==> src/rtl/tl_pkg.sv <==
// Shared constants for the taillight input conditioner: channel count,
// channel index map and the per-channel vector type.
package tl_pkg;

    localparam int NUM_CH     = 5;

    localparam int CH_LEFT    = 0;
    localparam int CH_RIGHT   = 1;
    localparam int CH_BRAKE   = 2;
    localparam int CH_HAZARD  = 3;
    localparam int CH_RUN     = 4;

    // One bit per channel, indexed by the CH_* constants above.
    typedef logic [NUM_CH-1:0] ch_vec_t;

endpackage : tl_pkg

==> src/rtl/input_conditioner_if.sv <==
// Raw switch levels in, conditioned levels plus change strobe out.
// master drives the raw switches and observes the results; slave is the conditioner.
interface input_conditioner_if;

    logic left_in;
    logic right_in;
    logic brake_in;
    logic hazard_in;
    logic runlight_in;

    logic left;
    logic right;
    logic brake;
    logic hazard;
    logic runlight;
    logic changed;

    modport master (
        output left_in, right_in, brake_in, hazard_in, runlight_in,
        input  left, right, brake, hazard, runlight, changed
    );

    modport slave (
        input  left_in, right_in, brake_in, hazard_in, runlight_in,
        output left, right, brake, hazard, runlight, changed
    );

endinterface : input_conditioner_if

==> src/rtl/debounce_ch.sv <==
// One conditioning channel: 2-flop synchronizer, stability counter and
// output flop. The output only moves once the synchronized level has
// disagreed with it for DEBOUNCE_CYCLES consecutive edges.
module debounce_ch #(
    parameter int DEBOUNCE_CYCLES = 4
) (
    input  logic clk,
    input  logic rst,
    input  logic raw,
    output logic level,
    output logic rise
);

    localparam int CW = $clog2(DEBOUNCE_CYCLES + 1);

    logic          s1;
    logic          s2;
    logic [CW-1:0] count;
    logic          hit;

    // The edge on which the counter would reach DEBOUNCE_CYCLES is the edge
    // that commits s2 to the output, so the stored count never exceeds N-1.
    assign hit  = (s2 != level) && (count == CW'(DEBOUNCE_CYCLES - 1));
    assign rise = hit && s2;

    // Synchronize, then count disagreeing edges and commit on reaching the threshold.
    always_ff @(posedge clk or negedge rst) begin
        if (!rst) begin
            s1    <= 1'b0;
            s2    <= 1'b0;
            count <= '0;
            level <= 1'b0;
        end else begin
            s1 <= raw;
            s2 <= s1;
            if (s2 == level) begin
                count <= '0;
            end else if (hit) begin
                count <= '0;
                level <= s2;
            end else begin
                count <= count + CW'(1);
            end
        end
    end

endmodule : debounce_ch

==> src/rtl/input_conditioner.sv <==
// Conditions the five raw taillight switch inputs and raises a single-cycle
// 'changed' strobe the cycle after any conditioned output moves.
// Build option HAZARD_TOGGLE_EN: hazard becomes a push-on/push-off latch
// toggled by each debounced press; otherwise it is the debounced level.
module input_conditioner
    import tl_pkg::*;
#(
    parameter int DEBOUNCE_CYCLES = 4
) (
    input  logic                 clk,
    input  logic                 rst,
    input_conditioner_if.slave   io
);

    ch_vec_t raw_vec;
    ch_vec_t level_vec;
    ch_vec_t rise_vec;
    ch_vec_t out_vec;
    ch_vec_t prev_vec;
    logic    changed_q;

    assign raw_vec[CH_LEFT]   = io.left_in;
    assign raw_vec[CH_RIGHT]  = io.right_in;
    assign raw_vec[CH_BRAKE]  = io.brake_in;
    assign raw_vec[CH_HAZARD] = io.hazard_in;
    assign raw_vec[CH_RUN]    = io.runlight_in;

    for (genvar i = 0; i < NUM_CH; i++) begin : g_ch
        debounce_ch #(
            .DEBOUNCE_CYCLES (DEBOUNCE_CYCLES)
        ) u_ch (
            .clk   (clk),
            .rst   (rst),
            .raw   (raw_vec[i]),
            .level (level_vec[i]),
            .rise  (rise_vec[i])
        );
    end

`ifdef HAZARD_TOGGLE_EN
    logic hazard_q;

    // Flip the hazard latch on each debounced press; releases are ignored.
    always_ff @(posedge clk or negedge rst) begin
        if (!rst) begin
            hazard_q <= 1'b0;
        end else if (rise_vec[CH_HAZARD]) begin
            hazard_q <= ~hazard_q;
        end
    end

    always_comb begin
        out_vec            = level_vec;
        out_vec[CH_HAZARD] = hazard_q;
    end
`else
    logic unused_rise;
    assign unused_rise = ^rise_vec;
    assign out_vec     = level_vec;
`endif

    // Remember the last output word and pulse once when it differs; reset
    // clears both, so leaving reset cannot produce a pulse.
    always_ff @(posedge clk or negedge rst) begin
        if (!rst) begin
            prev_vec  <= '0;
            changed_q <= 1'b0;
        end else begin
            prev_vec  <= out_vec;
            changed_q <= (out_vec != prev_vec);
        end
    end

    assign io.left     = out_vec[CH_LEFT];
    assign io.right    = out_vec[CH_RIGHT];
    assign io.brake    = out_vec[CH_BRAKE];
    assign io.hazard   = out_vec[CH_HAZARD];
    assign io.runlight = out_vec[CH_RUN];
    assign io.changed  = changed_q;

endmodule : input_conditioner

==> src/flat_wrapper.sv <==
// flat-port wrapper written by rule: the top's interface ports become plain ports
module input_conditioner_flat import tl_pkg::*;
#(
    parameter int DEBOUNCE_CYCLES = 4
)
  (clk, rst, io_left_in, io_right_in, io_brake_in, io_hazard_in, io_runlight_in, io_left, io_right, io_brake, io_hazard, io_runlight, io_changed);
  input_conditioner_if io_i ();
  input  logic clk;
  input  logic rst;
  input wire logic [$bits(io_i.left_in)-1:0] io_left_in;
  input wire logic [$bits(io_i.right_in)-1:0] io_right_in;
  input wire logic [$bits(io_i.brake_in)-1:0] io_brake_in;
  input wire logic [$bits(io_i.hazard_in)-1:0] io_hazard_in;
  input wire logic [$bits(io_i.runlight_in)-1:0] io_runlight_in;
  output wire logic [$bits(io_i.left)-1:0] io_left;
  output wire logic [$bits(io_i.right)-1:0] io_right;
  output wire logic [$bits(io_i.brake)-1:0] io_brake;
  output wire logic [$bits(io_i.hazard)-1:0] io_hazard;
  output wire logic [$bits(io_i.runlight)-1:0] io_runlight;
  output wire logic [$bits(io_i.changed)-1:0] io_changed;
  assign io_i.left_in = io_left_in;
  assign io_i.right_in = io_right_in;
  assign io_i.brake_in = io_brake_in;
  assign io_i.hazard_in = io_hazard_in;
  assign io_i.runlight_in = io_runlight_in;
  assign io_left = io_i.left;
  assign io_right = io_i.right;
  assign io_brake = io_i.brake;
  assign io_hazard = io_i.hazard;
  assign io_runlight = io_i.runlight;
  assign io_changed = io_i.changed;
  input_conditioner #(.DEBOUNCE_CYCLES(DEBOUNCE_CYCLES)) u_core (.clk(clk), .rst(rst), .io(io_i));
endmodule
==> config.mk <==
export PLATFORM = ihp-sg13g2
export DESIGN_NAME = input_conditioner_flat
export DESIGN_NICKNAME = d
export VERILOG_FILES = /design/src/rtl/tl_pkg.sv /design/src/rtl/input_conditioner_if.sv /design/src/rtl/debounce_ch.sv /design/src/rtl/input_conditioner.sv /design/src/flat_wrapper.sv
export SDC_FILE = /design/constraint.sdc
export NUM_CORES = 1
export LEC_CHECK = 0
export ABC_AREA = 1
export BUFFER_PORTS_ARGS = -buffer_cell sg13g2_buf_2
export CAP_MARGIN = 30
export CORE_UTILIZATION = 41
export CTS_CLUSTER_SIZE = 5
export DETAILED_ROUTE_END_ITERATION = 12
export SYNTH_ARGS = -nofsm -noshare
export SYNTH_HDL_FRONTEND = slang
export SYNTH_SLANG_ARGS = --single-unit
==> constraint.sdc <==
create_clock -name clk -period 0.8 [get_ports clk]
set_clock_uncertainty 0.05 [all_clocks]
set_input_delay 0.04 -clock clk [delete_from_list [all_inputs] [get_ports clk]]
set_output_delay 0.04 -clock clk [all_outputs]
set_load 0.03 [all_outputs]
Word-level counts from Yosys, hierarchy flattened

Index checks and enable logic that the tools add are counted.

Reductions and logical operators: 10
$add $sub $neg: 5
Bitwise operators: 5
Multiplexer cells: 10
Eq/ne operators: 16

Operators with widths:

| cell                                                             | number |
|---|---|
| 3-bit two-way mux                                                | 10 |
| 3-bit by 1-bit adder with 3-bit output (second input constant)   | 5 |
| 3-bit by 2-bit == test with 1-bit output (second input constant) | 5 |
| 2-bit AND reduction                                              | 5 |
| 1-bit == test                                                    | 5 |
| 1-bit logical AND                                                | 5 |
| 1-bit != test                                                    | 5 |
| 5-bit != test                                                    | 1 |
| 1-bit NOT                                                        | 5 |

Logic and storage cells: 68
Output and inout bits: 6
Bits of input ports: 7
Bits in registers: 36

Longest topological paths before layout

Gate-level depths: netlist of the first run.

Word-level depth: 4
Gate-level depth with buffers: 4
Mapped depth without buffers: 4

Cells and area by module

Synthesis of the first run repeated with hierarchy kept, for this count alone.

Cells, all modules: 115
Area total of the unflattened synthesis: 2493.0 sq um

Modules (own cells, without submodules):

| module            | area an instance (sq um) | sequential area each (sq um) | instances | cells each |
|---|---|---|---|---|
| debounce_ch       | 419.1                    | 293.9                        | 5         | 20 |
| input_conditioner | 397.4                    | 293.9                        | 1         | 15 |

Least setup slack after synthesis of the first run

Ideal clock, no wire load.

Path type: register to register
Start point: register u_core.g_ch[4].u_ch.level
End point: register u_core.changed_q (netlist: u_core.io.changed)
Arrival: 0.563 ns
Period minus slack after synthesis: 0.733 ns
Library setup time: 0.120 ns
Stages on the path, launching flop included: 5
Slack: 0.067 ns
Path through: dfrbpq_1 -> xnor2_1 -> nand2_1 -> nor2b_1 -> nand2_1

Cells in the longest elaborated chain, start to end: 1

RTL lines:

| element                | line                    | text |
|---|---|---|
| from (decl)            | debounce_ch.sv:10       | `output logic level,` |
| from (signal assigned) | debounce_ch.sv:32       | `level <= 1'b0;` |
| from (signal assigned) | debounce_ch.sv:40       | `level <= s2;` |
| 5-bit != test          | input_conditioner.sv:70 | `changed_q <= (out_vec != prev_vec);` |
| to (signal assigned)   | input_conditioner.sv:70 |  |
| to (decl)              | input_conditioner.sv:20 | `logic changed_q;` |

No other way between the ends.
A chain may end at the register's enable or synchronous reset.

==> run metrics, run 1 <==
status finished, final reports clean; Die X 111 um; Synth Instances 105; Layout area overhead 18.6%; H-tree levels 3; Post-CTS Setup Bufs 0; crit-path cells dlygate4sd3_1 -> buf_2 -> buf_1; via density per instance 5.29; DRT iter0 DRCs 29; Register Area 0.00176 mm2; Unique masters post-synth 10; WP data required 0.79 ns; # diodes 0; Startpoint Class input port; synthesized area 0.00236 mm2; Nets 147; root buf cell buf_4; Leakage 181 nW; Port Buffers 12; initial antenna violation count 0; CP startpoint rst; crit path max fanout 8; CP Class input port to async pin; hold wc startpoint u_core.g_ch[3].u_ch.s1$_DFF_PN0_; Syn Nets 112; xor-xnor portion of the synthesized cell area 6.16%; Top delay family on crit path buffers and inverters; post_cts resized 0; FF-to-FF setup slack 0.11 ns; DIE HEIGHT 111 um; clock slew at reported path FFs 0.04 ns; Reg-to-Reg End u_core.g_ch[0].u_ch.count[1]$_DFF_PN0_; YS warnings 1; global placement routability congestion 0.475; DR pass1 iterations 4; FF-to-FF path depth 2; Crit. End Element async pin; maximum clock rate 1410 MHz; multi-input logic area 512 um2; GRT Metal2 Usage 10.6%; DRT Wirelength 2780 um; Core Box Area 0.00541 mm2; Setup violations, final 0; Rows 19; total CTS buffers 9; Rel. slew slack 91.5%; Fin Setup TNS 0 ns; initial core utilization 43.5%; layout cell share with drive strength beyond 1 21.1%; DIE AREA 0.0123 mm2; DP Wirelength 1990 um; routed len/inst 19.6 um; largest family of logic cells by synthesized area simple AND/OR/NAND/NOR gates; max-fanout violation count 0; n_taps 0; first-pass GRT wire length 4970 um; PwrDens 1760 mW/mm2; max_cap viols 0; # DRC 0; Seq/Total Area, Yosys 74.8%; Tot GR Track Use 3.97%; Sinks on Clock Net 36; min-delay worst type register to register; post-synthesis register bit count 36; Slew Limit Fails 0; Min Clock Period, post-route 0.709 ns; Crit-path slowest cell dlygate4sd3_1; pin count of the biggest net entering global routing 9; Buf+Inv Stages, Crit Path 3; total power draw 0.00491 W; Final Hold Fails 0; vias in the first global route 822; Hold Path End u_core.g_ch[3].u_ch.s2$_DFF_PN0_; io pins 13; CTS tree done; Syn Area/Cell 22.4 um2; Hold Path Depth 0; Worst EP arrival 0.70 ns; Simple-Gate Fraction of Synth Area 13.6%; total grt overflow 0; mux cell area share after synthesis 0%; clock latency on the worst-skew pair 0.22 ns; via count 751; slowest stage delay, CP 0.34 ns; Max IR drop VDD 6.44 mV; worst-case clock buffer depth 2; FILL cells 297; Routed Antenna Nets 0; fin crit share 88.7%; Slew @ Worst Pin 0.214 ns; compound-cell area share of the yosys netlist 1.92%; global routing usage on Metal3 5.93%; R2R Path Start u_core.g_ch[0].u_ch.level$_DFFE_PN0P_; busiest grt layer Metal2; GRT Metal4 Usage 0%; RSZ-0062 raised after global routing no; CTS Hold Bufs 6
registers in the layout, summed over array words and instances (netlist names):
| signal | count |
|---|---|
| u_core.io.changed | 1 |
| u_core.g_ch.u_ch.level | 5 |
| u_core.g_ch.u_ch.s2 | 5 |
| u_core.prev_vec | 5 |
| u_core.g_ch.u_ch.s1 | 5 |
| u_core.g_ch.u_ch.count | 15 |
report_power, final:
part           switching [W]  total [W]  internal [W]
clock network       0.000385   0.000811      0.000426
registers           0.000210    0.00328       0.00307
logic               0.000448   0.000825      0.000377
total                0.00104    0.00491       0.00387
synthesized netlist by cell type, drive strengths merged:
cell / number / area share (%)
nand2: 7 / 2.2
xnor2: 8 / 4.9
dfrbpq: 36 / 75
nor2: 21 / 7.2
inv: 15 / 3.5
a21oi: 5 / 1.9
nor2b: 1 / 0.38
xor2: 2 / 1.2
nor3: 10 / 3.8
worst reg2reg max path: cells and delay by family, from the launching register on:
kind	cells	stage delay [ns]
flip-flops	1	0.22
XOR/XNOR	1	0.15
AND/OR/NAND/NOR	1	0.13
stage by stage:
step                instance area (um2)  util (%)  instances  hold slack, ns  setup slack [ns]
finish                             2800      51.7        142           0.145            0.0907
global route                       2800      51.7        142           0.150            0.0397
CTS                                2800      51.7        142           0.146            0.0832
detailed placement                 2550      47.0        123          0.0812             0.126
global placement                   2550      47.0        123          0.0807             0.153
floorplan                          2360         -        105          0.0222            0.0668
worst max-delay path by stage:
| stage | endpoint | cells past startpoint |
|---|---|---|
| finish | u_core.g_ch[1].u_ch.count[2]$_DFF_PN0_ | 3 |
| detailed placement | u_core.g_ch[0].u_ch.count[1]$_DFF_PN0_ | 2 |
| floorplan | u_core.io.changed$_DFF_PN0_ | 4 |
| global route | io_hazard | 1 |
| global placement | u_core.io.changed$_DFF_PN0_ | 4 |
| CTS | u_core.g_ch[1].u_ch.count[2]$_DFF_PN0_ | 3 |
logic make-up (layout without fill, tap and decap cells):
family / after synthesis / count (layout)
AND/OR/NAND/NOR: 39 / 39
flip-flops: 36 / 36
XOR/XNOR: 10 / 10
AO/OA/AOI/OAI: 5 / 5
buffers and inverters: 15 / 52
metal layers:
metal   vias to the layer above  routed length, um
Metal4                        0                  5
Metal5                        -                  0
Metal3                        2               1140
Metal1                      423                  -
Metal2                      326               1630
area by class of cell:
class | count | share of cell area, %
inverters | 15 | 2.92
clock inverters | 4 | 0.779
multi-input cells | 54 | 18.3
clock buffers | 9 | 4.67
flip-flops and latches | 36 | 63.1
repair buffers | 24 | 10.3
cells in the final DEF, fill, tap and decap left out:
cell / n
dfrbpq_1: 36
xor2_1: 2
dlygate4sd3_1: 6
buf_4: 9
buf_8: 2
nor2_2: 5
nor3_1: 10
nor2_1: 16
buf_2: 14
inv_1: 19
nand2_1: 7
a21oi_1: 5
xnor2_1: 8
buf_1: 2
nor2b_1: 1
Note: power is estimated with default switching activity, not from simulation.
==> run 2: changes to the inputs <==
CORE_MARGIN = 20   (was not set)
==> run 2 against run 1 <==
Hold slack worse by 0.0046 ns. Power shrank 0.25%. Sequential cell count did not move. Core utilization decreased by 0.64 points. Fmax is 0.11% lower. Cell count unchanged. Die area increased by 9.2%. Register-to-register slack got worse by 0.02 ns. Largest cell class unchanged. Largest power group unchanged. Highest routed layer unchanged.
==> run metrics, run 2 (synthesized netlist as in run 1, its figures left out) <==
status finished, final reports clean; Sinks on Clock Net 36; Startpoint Class input port; layout cell share with drive strength beyond 1 19.0%; DRT Wirelength 2690 um; Logic pwr share 16.6%; min-delay worst type register to register; total grt overflow 0; CTS Hold Bufs 6; io pins 13; Worst EP arrival 0.71 ns; DRT iter0 DRCs 28; Final Hold Fails 0; via density per instance 5.12; pin count of the biggest net entering global routing 9; Min Clock Period, post-route 0.710 ns; Core Box Area 0.00541 mm2; sequential share of power 66.8%; Routed Antenna Nets 0; # diodes 0; Rel. slew slack 92.6%; Slew @ Worst Pin 0.187 ns; CTS tree done; placed inst area 0.00251 mm2; routed len/inst 18.9 um; clock slew at reported path FFs 0.04 ns; global placement routability congestion 0.487; total CTS buffers 9; Port Buffers 12; crit-path cells dlygate4sd3_1 -> buf_2 -> buf_1; DP Wirelength 2010 um; max-fanout violation count 0; Slew Limit Fails 0; total power draw 0.00490 W; Max IR drop VDD 9.83 mV; Tot GR Track Use 3.21%; Die X 116 um; Sw Share 21.2%; DIE AREA 0.0134 mm2; net switching power 0.00104 W; clock power share 16.5%; maximum clock rate 1410 MHz; Setup violations, final 0; CP Class input port to async pin; root buf cell buf_4; max_cap viols 0; Crit. End Element async pin; Layout area overhead 17.2%; RSZ-0062 raised after global routing no; DR pass1 iterations 4; first-pass GRT wire length 4590 um; fin crit share 88.8%; Leakage 179 nW; slowest stage delay, CP 0.34 ns; n_taps 0; vias in the first global route 777; largest register by flop count u_core.g_ch.u_ch.count; most common cell after layout, fill and taps aside dfrbpq_1; Fin Hold WS 0.141 ns; P_int 0.00386 W; PwrDens 1780 mW/mm2; most frequent cells in the layout 36 x dfrbpq_1, 19 x inv_1, 16 x nor2_1, 13 x buf_2, 10 x nor3_1; initial antenna violation count 0; Post-CTS Setup Bufs 0; Rows 19; Nets 147; DIE HEIGHT 116 um; post_cts resized 0; fin area 0.00276 mm2; Fin Setup TNS 0 ns; via count 727; Crit-path slowest cell dlygate4sd3_1; H-tree levels 3; # DRC 0; initial core utilization 43.5%; worst-case clock buffer depth 2; WP data required 0.80 ns; Largest register FFs 15; crit path max fanout 8; clock latency on the worst-skew pair 0.21 ns
-- run 2: cell types whose count changed in the layout (fill, tap and decap cells not counted) --
cell,delta
buf_1,+3
buf_2,-1
buf_8,-2
-- run 2: area by class of cell --
type | instances | area (um2)
Fill cell | 307 | 2650
Sequential cell | 36 | 1760
Multi-Input combinational cell | 54 | 512
Timing Repair Buffer | 24 | 252
Clock buffer | 9 | 131
Inverter | 15 | 81.6
Clock inverter | 4 | 21.8
-- run 2: worst max-delay path, delay by kind of cell --
kind	cells	cell delay, ns
buffers and inverters	3	0.66
-- run 2: power groups by stage --
stage          Sequential, W  Combinational [W]  Clock [W]
2_1_floorplan        0.00339           0.000448          0
3_3_place_gp         0.00329           0.000792          0
3_5_place_dp         0.00331           0.000813          0
4_1_cts              0.00329           0.000836   0.000839
5_1_grt              0.00332           0.000937   0.000913
6_report             0.00328           0.000815   0.000811
-- run 2: routing by layer --
metal | global-route usage (%) | routed length (um) | part of all wire [%] | vias to the layer above
Metal4 | 0 | 8 | 0.30 | 0
Metal3 | 5.07 | 1130 | 42 | 2
Metal5 | 0 | 0 | 0 | -
Metal1 | - | - | - | 426
Metal2 | 8.16 | 1550 | 58 | 299
-- run 2: final timing paths --
| check | cells past startpoint | end | startpoint | slack, ns |
|---|---|---|---|---|
| max in group clk | 2 | u_core.g_ch[3].u_ch.count[1]$_DFF_PN0_ | u_core.g_ch[3].u_ch.level$_DFFE_PN0P_ | 0.09 |
| min in group asynchronous | 2 | u_core.g_ch[2].u_ch.s1$_DFF_PN0_ | rst | 0.36 |
| worst min-delay path | 0 | u_core.g_ch[4].u_ch.s2$_DFF_PN0_ | u_core.g_ch[4].u_ch.s1$_DFF_PN0_ | 0.14 |
| worst min register to register | 0 | u_core.g_ch[4].u_ch.s2$_DFF_PN0_ | u_core.g_ch[4].u_ch.s1$_DFF_PN0_ | 0.14 |
| worst max-delay path | 3 | u_core.g_ch[4].u_ch.count[2]$_DFF_PN0_ | rst | 0.09 |
| worst max register to register | 2 | u_core.g_ch[3].u_ch.count[1]$_DFF_PN0_ | u_core.g_ch[3].u_ch.level$_DFFE_PN0P_ | 0.09 |
-- run 2: metrics by stage --
step	util, %	cells	setup WS, ns
final	51.0	142	0.0899
after global routing	51.0	142	0.00754
after CTS	51.0	142	0.0705
after detailed placement	46.4	123	0.105
after global placement	46.4	123	0.151
after floorplan	-	105	0.0668
==> run 3: changes to the inputs <==
PLACE_DENSITY_LB_ADDON = 0.15   (was not set)
==> run 3 against run 2 <==
Sequential share of layout area hardly changed. Sequential power barely moved. Critical path depth stayed put. Clock power rose by 0.7%. Non-clock buffer count is the same. Power is 0.20% lower. First-iteration DRC count decreased by 14%. Die area is the same. Routed wire length shrank 2.3%. Via count down 0.83%. Largest power group unchanged.
==> run metrics, run 3 (synthesized netlist as in run 1, its figures left out) <==
DRT Wirelength 2630 um; DIE AREA 0.0134 mm2; Slew @ Worst Pin 0.207 ns; Layout area overhead 17.1%; Port Buffers 12; Routed Antenna Nets 0; Crit. End Element async pin; total CTS buffers 9; via density per instance 5.08; min-delay worst type register to register; DR pass1 iterations 3; io pins 13; Leakage 183 nW; Min Clock Period, post-route 0.724 ns; Rel. slew slack 91.7%; CP Class input port to async pin; clock slew at reported path FFs 0.04 ns; clock latency on the worst-skew pair 0.22 ns; Worst EP arrival 0.71 ns; most frequent cells in the layout 36 x dfrbpq_1, 19 x inv_1, 16 x nor2_1, 12 x buf_2, 10 x nor3_1; global placement routability congestion 0.484; WP data required 0.79 ns; root buf cell buf_4; Slew Limit Fails 0; layout cell share with drive strength beyond 1 18.3%; via count 721; most common cell after layout, fill and taps aside dfrbpq_1; vias in the first global route 770; initial core utilization 43.5%; worst-case clock buffer depth 2; Fin Hold WS 0.145 ns; initial antenna violation count 0; n_taps 0; total grt overflow 0; Core Box Area 0.00541 mm2; max-fanout violation count 0; maximum clock rate 1380 MHz; Max IR drop VDD 5.25 mV; Setup violations, final 0; Sinks on Clock Net 36; first-pass GRT wire length 4490 um; Fin Setup TNS 0 ns; Post-CTS Setup Bufs 0; Nets 147; status finished, final reports clean; Finished Layout Cells 142; Startpoint Class input port; pin count of the biggest net entering global routing 9; PwrDens 1770 mW/mm2; Largest register FFs 15; Die X 116 um; fin crit share 90.5%; largest register by flop count u_core.g_ch.u_ch.count; max_cap viols 0; Final Hold Fails 0; # DRC 0; CTS tree done; crit path max fanout 8; DP Wirelength 1880 um; H-tree levels 3; Tot GR Track Use 3.16%; RSZ-0062 raised after global routing no; Rows 19; Post-Place Cells 123; DRT iter0 DRCs 24; routed len/inst 18.5 um; CTS Hold Bufs 6; # diodes 0; DIE HEIGHT 116 um; post_cts resized 0
run 3: routing by layer:
layer | vias to the layer above | wire (um) | track usage [%]
Metal1 | 429 | - | -
Metal2 | 290 | 1470 | 8.30
Metal3 | 2 | 1150 | 4.78
Metal4 | 0 | 2 | 0
Metal5 | - | 0 | 0
run 3: metrics by stage:
stage                     utilization, %  instance area (um2)  worst slack [ns]  total power [W]
final                               51.0                 2760            0.0760          0.00489
after global routing                51.0                 2760            0.0353          0.00515
after global placement              46.4                 2510             0.151          0.00409
after floorplan                        -                 2360            0.0668          0.00384
after CTS                           51.0                 2760            0.0482          0.00496
after detailed placement            46.4                 2510             0.128          0.00410
run 3: worst paths after layout:
kind,start,endpoint,slack [ns],depth (start not counted)
worst max-delay path,rst,u_core.g_ch[3].u_ch.count[2]$_DFF_PN0_,0.08,3
worst min-delay path,u_core.g_ch[2].u_ch.s1$_DFF_PN0_,u_core.g_ch[2].u_ch.s2$_DFF_PN0_,0.15,0
worst max register to register,u_core.g_ch[3].u_ch.level$_DFFE_PN0P_,u_core.io.changed$_DFF_PN0_,0.13,4
worst min register to register,u_core.g_ch[2].u_ch.s1$_DFF_PN0_,u_core.g_ch[2].u_ch.s2$_DFF_PN0_,0.15,0
max in group clk,u_core.g_ch[1].u_ch.level$_DFFE_PN0P_,io_right,0.11,1
min in group asynchronous,rst,u_core.g_ch[1].u_ch.level$_DFFE_PN0P_,0.35,2
run 3: area by class of cell:
type	count	area (um2)
Fill cell	296	2650
Sequential cell	36	1760
Multi-Input combinational cell	54	512
Timing Repair Buffer	24	250
Clock buffer	9	131
Inverter	15	81.6
Clock inverter	4	21.8
run 3: worst max-delay path: stages:
cell	delay (ns)
dlygate4sd3_1	0.34
buf_2	0.11
buf_1	0.21
run 3: report_power, final:
part           switching (W)  internal (W)  total, W
Sequential          0.000206       0.00307   0.00327
Combinational       0.000434      0.000368  0.000801
Clock               0.000391      0.000426  0.000817
Total                0.00103       0.00386   0.00489
